--- src/rtl/div_reconstruct_pkg.sv ---
// Shared definitions for the dividend-reconstruction unit (N = Q*D + R).
package div_reconstruct_pkg;

  localparam int DEFAULT_WIDTH = 4;

  typedef enum logic [2:0] {
    S_IDLE  = 3'd0,
    S_CHECK = 3'd1,
    S_MUL   = 3'd2,
    S_ADDR  = 3'd3,
    S_DONE  = 3'd4,
    S_ERR   = 3'd5
  } state_t;

endpackage

--- src/rtl/div_reconstruct_dp.sv ---
// Datapath for div_reconstruct: operand registers, shift-add multiplier,
// remainder adder and the N result register.
module div_reconstruct_dp
  import div_reconstruct_pkg::*;
#(
  parameter int WIDTH = DEFAULT_WIDTH,
  localparam int NW = 2 * WIDTH
) (
  input  logic             clk,
  input  logic             rst,
  input  logic             load,
  input  logic             clear,
  input  logic             step,
  input  logic             add_r,
  input  logic             clr_n,
  input  logic [WIDTH-1:0] Q,
  input  logic [WIDTH-1:0] D,
  input  logic [WIDTH-1:0] R,
  output logic [NW-1:0]    N,
  output logic             cnt_last,
  output logic             d_zero,
  output logic             r_ge_d
);

  localparam int CW = (WIDTH > 1) ? $clog2(WIDTH) : 1;

  logic [WIDTH-1:0] qr, dr, rr;
  logic [NW-1:0]    acc;
  logic [CW-1:0]    cnt;
  logic [NW-1:0]    d_ext, r_ext;

  assign d_ext    = {{WIDTH{1'b0}}, dr};
  assign r_ext    = {{WIDTH{1'b0}}, rr};
  assign cnt_last = (cnt == CW'(WIDTH - 1));
  assign d_zero   = (dr == '0);
  assign r_ge_d   = (rr >= dr);

  // Worst case (2^W-1)^2 + (2^W-1) fits in NW bits, so no carry out is lost.
  always_ff @(posedge clk) begin
    if (!rst) begin
      qr  <= '0;
      dr  <= '0;
      rr  <= '0;
      acc <= '0;
      cnt <= '0;
      N   <= '0;
    end else begin
      if (load) begin
        qr <= Q;
        dr <= D;
        rr <= R;
      end
      if (clear) begin
        acc <= '0;
        cnt <= '0;
      end
      if (step) begin
        if (qr[0]) acc <= acc + (d_ext << cnt);
        qr  <= qr >> 1;
        cnt <= cnt + CW'(1);
      end
      if (add_r) N <= acc + r_ext;
      if (clr_n) N <= '0;
    end
  end

endmodule

--- src/rtl/div_reconstruct.sv ---
// Rebuilds a dividend N = Q*D + R with a go/done/error handshake; control FSM only.
// Build option: define DIV_RECONSTRUCT_REM_CHECK_EN to also reject R >= D.
module div_reconstruct
  import div_reconstruct_pkg::*;
#(
  parameter int WIDTH = DEFAULT_WIDTH,
  localparam int NW = 2 * WIDTH
) (
  input  logic             clk,
  input  logic             rst,
  input  logic             go,
  input  logic [WIDTH-1:0] Q,
  input  logic [WIDTH-1:0] D,
  input  logic [WIDTH-1:0] R,
  output logic [NW-1:0]    N,
  output logic             done,
  output logic             error_flag
);

  state_t state;
  logic   load, clear, step, add_r, clr_n;
  logic   cnt_last, d_zero, r_ge_d, bad_ops;

  assign load  = (state == S_IDLE) && go;
  assign clear = (state == S_CHECK);
  assign step  = (state == S_MUL);
  assign add_r = (state == S_ADDR);
  assign clr_n = (state == S_ERR);

`ifdef DIV_RECONSTRUCT_REM_CHECK_EN
  assign bad_ops = d_zero || r_ge_d;
`else
  assign bad_ops = d_zero;
`endif

  div_reconstruct_dp #(.WIDTH(WIDTH)) u_dp (
    .clk      (clk),
    .rst      (rst),
    .load     (load),
    .clear    (clear),
    .step     (step),
    .add_r    (add_r),
    .clr_n    (clr_n),
    .Q        (Q),
    .D        (D),
    .R        (R),
    .N        (N),
    .cnt_last (cnt_last),
    .d_zero   (d_zero),
    .r_ge_d   (r_ge_d)
  );

  // done/error_flag trail the state by one edge, giving done at edge WIDTH+3.
  always_ff @(posedge clk) begin
    if (!rst) begin
      state      <= S_IDLE;
      done       <= 1'b0;
      error_flag <= 1'b0;
    end else begin
      done       <= (state == S_DONE) || (state == S_ERR);
      error_flag <= (state == S_ERR);
      case (state)
        S_IDLE:  if (go) state <= S_CHECK;
        S_CHECK: state <= bad_ops ? S_ERR : S_MUL;
        S_MUL:   if (cnt_last) state <= S_ADDR;
        S_ADDR:  state <= S_DONE;
        S_DONE:  if (!go) state <= S_IDLE;
        S_ERR:   if (!go) state <= S_IDLE;
        default: state <= S_IDLE;
      endcase
    end
  end

endmodule

--- config.mk ---
export PLATFORM = ihp-sg13g2
export DESIGN_NAME = div_reconstruct
export DESIGN_NICKNAME = d
export VERILOG_FILES = /design/src/rtl/div_reconstruct_pkg.sv /design/src/rtl/div_reconstruct_dp.sv /design/src/rtl/div_reconstruct.sv
export SDC_FILE = /design/constraint.sdc
export NUM_CORES = 1
export LEC_CHECK = 0
export BUFFER_PORTS_ARGS = -buffer_cell sg13g2_buf_2
export CORE_ASPECT_RATIO = 0.6
export CORE_UTILIZATION = 40
export CTS_CLUSTER_DIAMETER = 60
export DETAILED_ROUTE_END_ITERATION = 12
export PLACE_DENSITY_LB_ADDON = 0.15
export SLEW_MARGIN = 25
export SYNTH_ARGS = -nofsm -noshare
export SYNTH_HDL_FRONTEND = slang
export SYNTH_HIERARCHICAL = 1
export SYNTH_SLANG_ARGS = --single-unit
--- constraint.sdc ---
create_clock -name clk -period 1.6 [get_ports clk]
set_clock_uncertainty 0.1 [all_clocks]
set_input_delay 0.08 -clock clk [delete_from_list [all_inputs] [get_ports clk]]
set_output_delay 0.08 -clock clk [all_outputs]
set_load 0.02 [all_outputs]
==> results of run 1 <==
-- sequential cells by signal, indices dropped and copies added (netlist names) --
name	cells
u_dp/N	8
done	1
u_dp/acc	8
error_flag	1
u_dp/cnt	2
u_dp/qr	4
u_dp/dr	4
state	3
u_dp/rr	4
-- timing repair --
action,CTS,global route
hold buffers,11,0
resized for setup,0,10
setup endpoints to repair,0,3
endpoints found under the hold margin,13,0
setup buffers,0,8
-- power by group --
group | internal (mW) | total (mW) | switching [mW]
sequential | 1.27 | 1.31 | 0.0373
clock | 0.215 | 0.436 | 0.220
combinational | 0.185 | 0.364 | 0.179
-- worst register-to-register path: stages, from the launching register on --
cell and delay, ns:
dfrbpq_2 0.20, buf_1 0.09, mux2_1 0.18, nor2_2 0.04
a21oi_1 0.09, nor2_1 0.06, o21ai_1 0.14, a21oi_2 0.15
buf_1 0.11, a21oi_2 0.07, mux2_1 0.18, o21ai_1 0.04
-- how the worst max path moves through the flow --
stage | start | endpoint | slack, ns | depth (start not counted)
after floorplan | u_dp/dr[0] | u_dp/acc[7] | 0.13 | 10
after global placement | u_dp/cnt[0] | u_dp/acc[7] | 0.04 | 10
after detailed placement | u_dp/cnt[0] | u_dp/acc[6] | 0.01 | 10
after CTS | u_dp/cnt[0] | u_dp/acc[7] | 0.005 | 10
after global routing | u_dp/cnt[0] | u_dp/acc[6] | -0.13 | 11
final | u_dp/cnt[0] | u_dp/acc[6] | 0.02 | 11
-- layer usage --
layer | vias up | part of all wire, % | global-route usage [%] | wire (um)
Metal1 | 1134 | - | - | -
Metal2 | 846 | 50 | 12.79 | 3558
Metal3 | 32 | 49 | 9.612 | 3477
Metal4 | 0 | 1.8 | 0 | 130
Metal5 | - | 0 | 0 | 0
-- layout make-up --
| type | instances | area [um^2] |
|---|---|---|
| Clock buffer | 9 | 130.6 |
| Clock inverter | 5 | 27.22 |
| Fill cell | 621 | 4919 |
| Inverter | 7 | 38.10 |
| Multi-Input combinational cell | 221 | 2157 |
| Sequential cell | 35 | 1724 |
| Tie cell | 35 | 254.0 |
| Timing Repair Buffer | 70 | 656.8 |
-- cell usage in the layout (no fill, tap or decap), drive strengths merged --
cell type	n
nor4	4
or2	4
xor2	6
xnor2	7
dfrbpq	35
nand4	4
nand2	30
nor2b	15
a21oi	26
a22oi	7
nand3b	2
inv	12
dlygate4sd3	11
nand2b	20
tiehi	35
and2	13
o21ai	20
nor2	34
a21o	5
mux2	8
nand3	5
and4	2
nor3	9
buf	68
-- stage by stage --
stage / hold slack [ns] / cell area (um^2) / util (%)
final: 0.03878 / 4988 / 50.35
after global routing: 0.03119 / 4988 / 50.35
after CTS: 0.02857 / 4888 / 49.34
after detailed placement: 0.1601 / 4551 / 45.93
after global placement: 0.1548 / 4551 / 45.93
after floorplan: 0.05940 / 4378 / -
==> out/results.ini, run 1 <==
[timing]
period_share_pct = 98.54
period_needed_ns = 1.577
maxSlewViolCount = 0
rsz0062_at_grt = yes
max_freq_mhz = 634.3
hold_viol_final = 0
tns_ns = 0
setup_ws_ns = 0.02343
drv_fanout = 0
max_slew_margin_pct = 88.15
tightest_slew_ns = 0.2971
setup_viol = 0

[clock_tree]
cts.path.max_buffers = 2
clock-sinks = 35
cts_buffers = 9
cts.htree.levels = 3
clk_pin_slew_ns = 0.04
ctsRootBufferMaster = buf_4
cts_tree = built
clk_latency_ns = 0.23

[grt]
grt_first_pass_wirelength_um = 11690
grt_overflow = 0
grt_antenna_before_repair = 0
grt_max_degree = 9
grt_pass1_vias = 2012
gr-usage-all-layers_pct = 5.496

[cells_and_area]
instances_no_fill = 382
diodes = 0
final_layout_size_suffix_gt1_share_pct = 13.87
area_growth_pct = 20.52
final_nets = 394

[routing]
num_vias = 2012
drtIter0Drc = 122
ant_nets = 0
vias_per_cell = 5.267
drc = 0
firstDrtPassIters = 4
wl_um = 7167
wl_per_cell_um = 18.76

[floorplan]
initial_core_util_pct = 41.78
rows = 20
boundaryPins = 25
die_w_um = 166.3
die_area_um2 = 18930
die_h_um = 113.8
nWellTaps = 0
core_um2 = 9907

[worst_setup_path]
reg2reg_to = u_dp/acc[6]
worst-path-max-fanout = 6
start_kind = register
crit_required_ns = 1.60
r2r-start = u_dp/cnt[0]
r2r_slack_ns = 0.02
crit_family = compound AO/OA/AOI/OAI gates
max_stage_delay_ns = 0.20
crit_path_end_kind = register
criticalPathCategory = reg -> reg
cp_num_buf_inv = 2
cp.arrival_ns = 1.58
path_cells = buf_1, mux2_1, nor2_2, a21oi_1, nor2_1, o21ai_1, a21oi_2, buf_1, a21oi_2, mux2_1, o21ai_1
cp_slowest_cell = dfrbpq_2
reg2reg_depth = 11

[yosys]
yosys_warnings = 4
avgSynthCellArea_um2 = 14.78
synthCells = 280
netlist_area_um2 = 4139

[place]
hpwl_um = 5375
post-place-ws_ns = 0.01353
portBuffers = 24
routabilityCongestion = 0.4658
placed_cells = 349

[worst_hold_path]
hp-start = Q[0]
holdPathStages = 4
holdPathEnd = u_dp/qr[0]
hold_class = in -> reg

[run]
max_cap_viol_count = 0

[pwr]
p_total_mw = 2.110
vdd_drop_max_v = 0.004332
p_leak_nw = 320.0
power.density_nw_per_um2 = 423.0

[status]
status = complete, no violations

Power figures use the tool's default switching activity.
==> run 2: changes to the inputs <==
- PLACE_DENSITY_LB_ADDON: 0.15 -> 0.25
==> run 2 against run 1 <==
Compared with the run above:
- the run now ends with negative setup slack unresolved
- critical path type unchanged
- combinational power about the same
- non-clock buffer count up 2
- first-iteration DRC count up 5.7%
- final cell count up 0.52%
- worst hold slack about the same
- via count about the same
- worst setup slack worse by 0.039 ns
- count of clock-buffer cells in the layout unchanged
- critical path depth unchanged
- sequential power about the same
- register-to-register slack worse by 0.04 ns
==> out/results.ini, run 2 (synthesis gave the netlist of run 1 again) <==
[timing]
setup_ws_ns = -0.01605  ; -0.03948 ns
max_slew_margin_pct = 86.27  ; -1.9 points
hold_viol_final = 0  ; unchanged
setup_viol = 2  ; +2
maxSlewViolCount = 0  ; unchanged
tns_ns = -0.02367  ; -0.02367 ns
rsz0062_at_grt = yes
max_freq_mhz = 618.8  ; -2.4%
drv_fanout = 0  ; unchanged
period_needed_ns = 1.616  ; +0.03948 ns
period_share_pct = 101.0  ; +2.5 points
tightest_slew_ns = 0.3443  ; +0.04712 ns

[routing]
wl_per_cell_um = 19.17  ; +2.2%
routed-wl-metal4_um = 78  ; -40%
firstDrtPassIters = 4  ; unchanged
ant_nets = 0  ; unchanged
wl_metal2_um = 3689  ; +3.7%
drc = 0  ; unchanged
num_vias = 2011  ; -0.050%
vias_per_cell = 5.237  ; -0.57%
wl_um = 7362  ; +2.7%
wl_metal3_um = 3594  ; +3.4%
routed.top_layer = Metal4
drtIter0Drc = 129  ; +5.7%

[clock_tree]
cts_buffers = 9  ; unchanged
clk_pin_slew_ns = 0.04  ; about the same
clk_latency_ns = 0.23  ; about the same
cts_tree = built
clock-sinks = 35  ; unchanged
cts.path.max_buffers = 2  ; unchanged
cts.htree.levels = 3  ; unchanged
ctsRootBufferMaster = buf_4

[floorplan]
nWellTaps = 0  ; unchanged
die_w_um = 166.3  ; unchanged
die_area_um2 = 18930  ; unchanged
rows = 20  ; unchanged
boundaryPins = 25  ; unchanged
core_um2 = 9907  ; unchanged
die_h_um = 113.8  ; unchanged
initial_core_util_pct = 41.78  ; unchanged

[cells_and_area]
reg_top3 = u_dp/N: 8 flops, u_dp/acc: 8 flops
layout_common_cells = buf_1 (36), tiehi (35), nor2_1 (32), nand2_1 (30), dfrbpq_1 (30)
final_layout_size_suffix_gt1_share_pct = 13.80  ; -0.072 points
final_nets = 396  ; +0.51%
area_growth_pct = 21.04
layout_commonest_cell = buf_1
final_util_pct = 50.57  ; +0.22 points
diodes = 0  ; unchanged

[worst_setup_path]
max_stage_delay_ns = 0.24  ; +0.04 ns
criticalPathCategory = reg -> reg
crit_required_ns = 1.61  ; about the same
worst-path-max-fanout = 8  ; +2
start_kind = register
cp_slowest_cell = dfrbpq_2
crit_path_end_kind = register
path_cells = mux2_2, buf_2, a22oi_1, o21ai_1, nor2_2, o21ai_1, a21oi_2, buf_1, a21oi_2, mux2_1, o21ai_1
cp.arrival_ns = 1.63  ; +0.05 ns
cp_common_cell = o21ai_1

[grt]
grt_first_pass_wirelength_um = 12270  ; +4.9%
grt_max_degree = 9  ; unchanged
grt_antenna_before_repair = 0  ; unchanged
grt_pass1_vias = 2153  ; +7.0%
grt_overflow = 0  ; unchanged
gr-usage-all-layers_pct = 5.741  ; +0.24 points

[pwr]
vdd_drop_max_v = 0.003245  ; -25%
p_total_mw = 2.112  ; about the same
p_leak_nw = 322.6  ; +0.83%
power.density_nw_per_um2 = 421.6  ; -0.34%

[run]
max_cap_viol_count = 0  ; unchanged

[worst_hold_path]
hold_class = in -> reg

[place]
portBuffers = 24  ; unchanged
routabilityCongestion = 0.4717  ; +1.3%
hpwl_um = 5506  ; +2.4%
post-place-ws_ns = -0.02050  ; -0.03403 ns

[status]
violations = negative setup slack
status = finished with violations

run 2: cell types whose count changed in the layout (fill, tap and decap cells not counted):
| cell | change |
|---|---|
| buf_1 | +4 |
| a21oi_1 | -2 |
| a21oi_2 | +2 |
| buf_2 | -2 |
| nor2_1 | -1 |
| nor2_2 | +1 |
| nor2b_1 | +1 |
| nor2b_2 | -1 |
run 2: worst paths after layout:
check	endpoint	slack, ns	cells past startpoint	from
hold / removal	u_dp/qr[0]	0.04	4	Q[0]
hold reg to reg	u_dp/qr[2]	0.20	2	u_dp/qr[3]
setup reg to reg	u_dp/acc[6]	-0.02	11	u_dp/cnt[0]
setup / recovery	u_dp/acc[6]	-0.02	11	u_dp/cnt[0]
run 2: area by class of cell:
cell class              instances  area (um^2)
repair buffers                 72        667.7
clock inverters                 5        27.22
inverters                       7        38.10
tie cells                      35        254.0
fillers                       611         4897
multi-input cells             221         2168
clock buffers                   9        130.6
flip-flops and latches         35         1724
run 2: worst max-delay path: cells and delay by family (launching register included):
kind / cells / cell delay, ns
AOI/OAI and AO/OA: 6 / 0.52
muxes: 2 / 0.34
DFF: 1 / 0.24
buffers and inverters: 2 / 0.21
and+or+nand+nor: 1 / 0.08
run 2: where the power goes:
group	internal, mW	switching [mW]
Sequential	1.27	0.0390
Clock	0.215	0.222
Combinational	0.181	0.181
Total	1.67	0.442
run 2: stage by stage:
stage	std cells	cell area [um^2]	hold WS [ns]
4_1_cts	377	4908	0.02573
2_1_floorplan	313	4378	0.05940
3_3_place_gp	352	4569	0.1515
6_report	384	5010	0.03908
3_5_place_dp	352	4569	0.1589
5_1_grt	384	5010	0.006785
run 2: per-layer routing:
layer | vias to the layer above | GRT usage, %
Metal1 | 1138 | -
Metal2 | 859 | 13.23
Metal3 | 14 | 10.14
Metal4 | 0 | 0
Metal5 | - | 0
run 2: timing repair:
action | CTS | global route
pin swaps | 0 | 8
setup buffers | 0 | 7
endpoints found under the hold margin | 13 | 0
endpoints found under the setup margin | 2 | 6
resized for setup | 1 | 10
hold buffers | 11 | 0
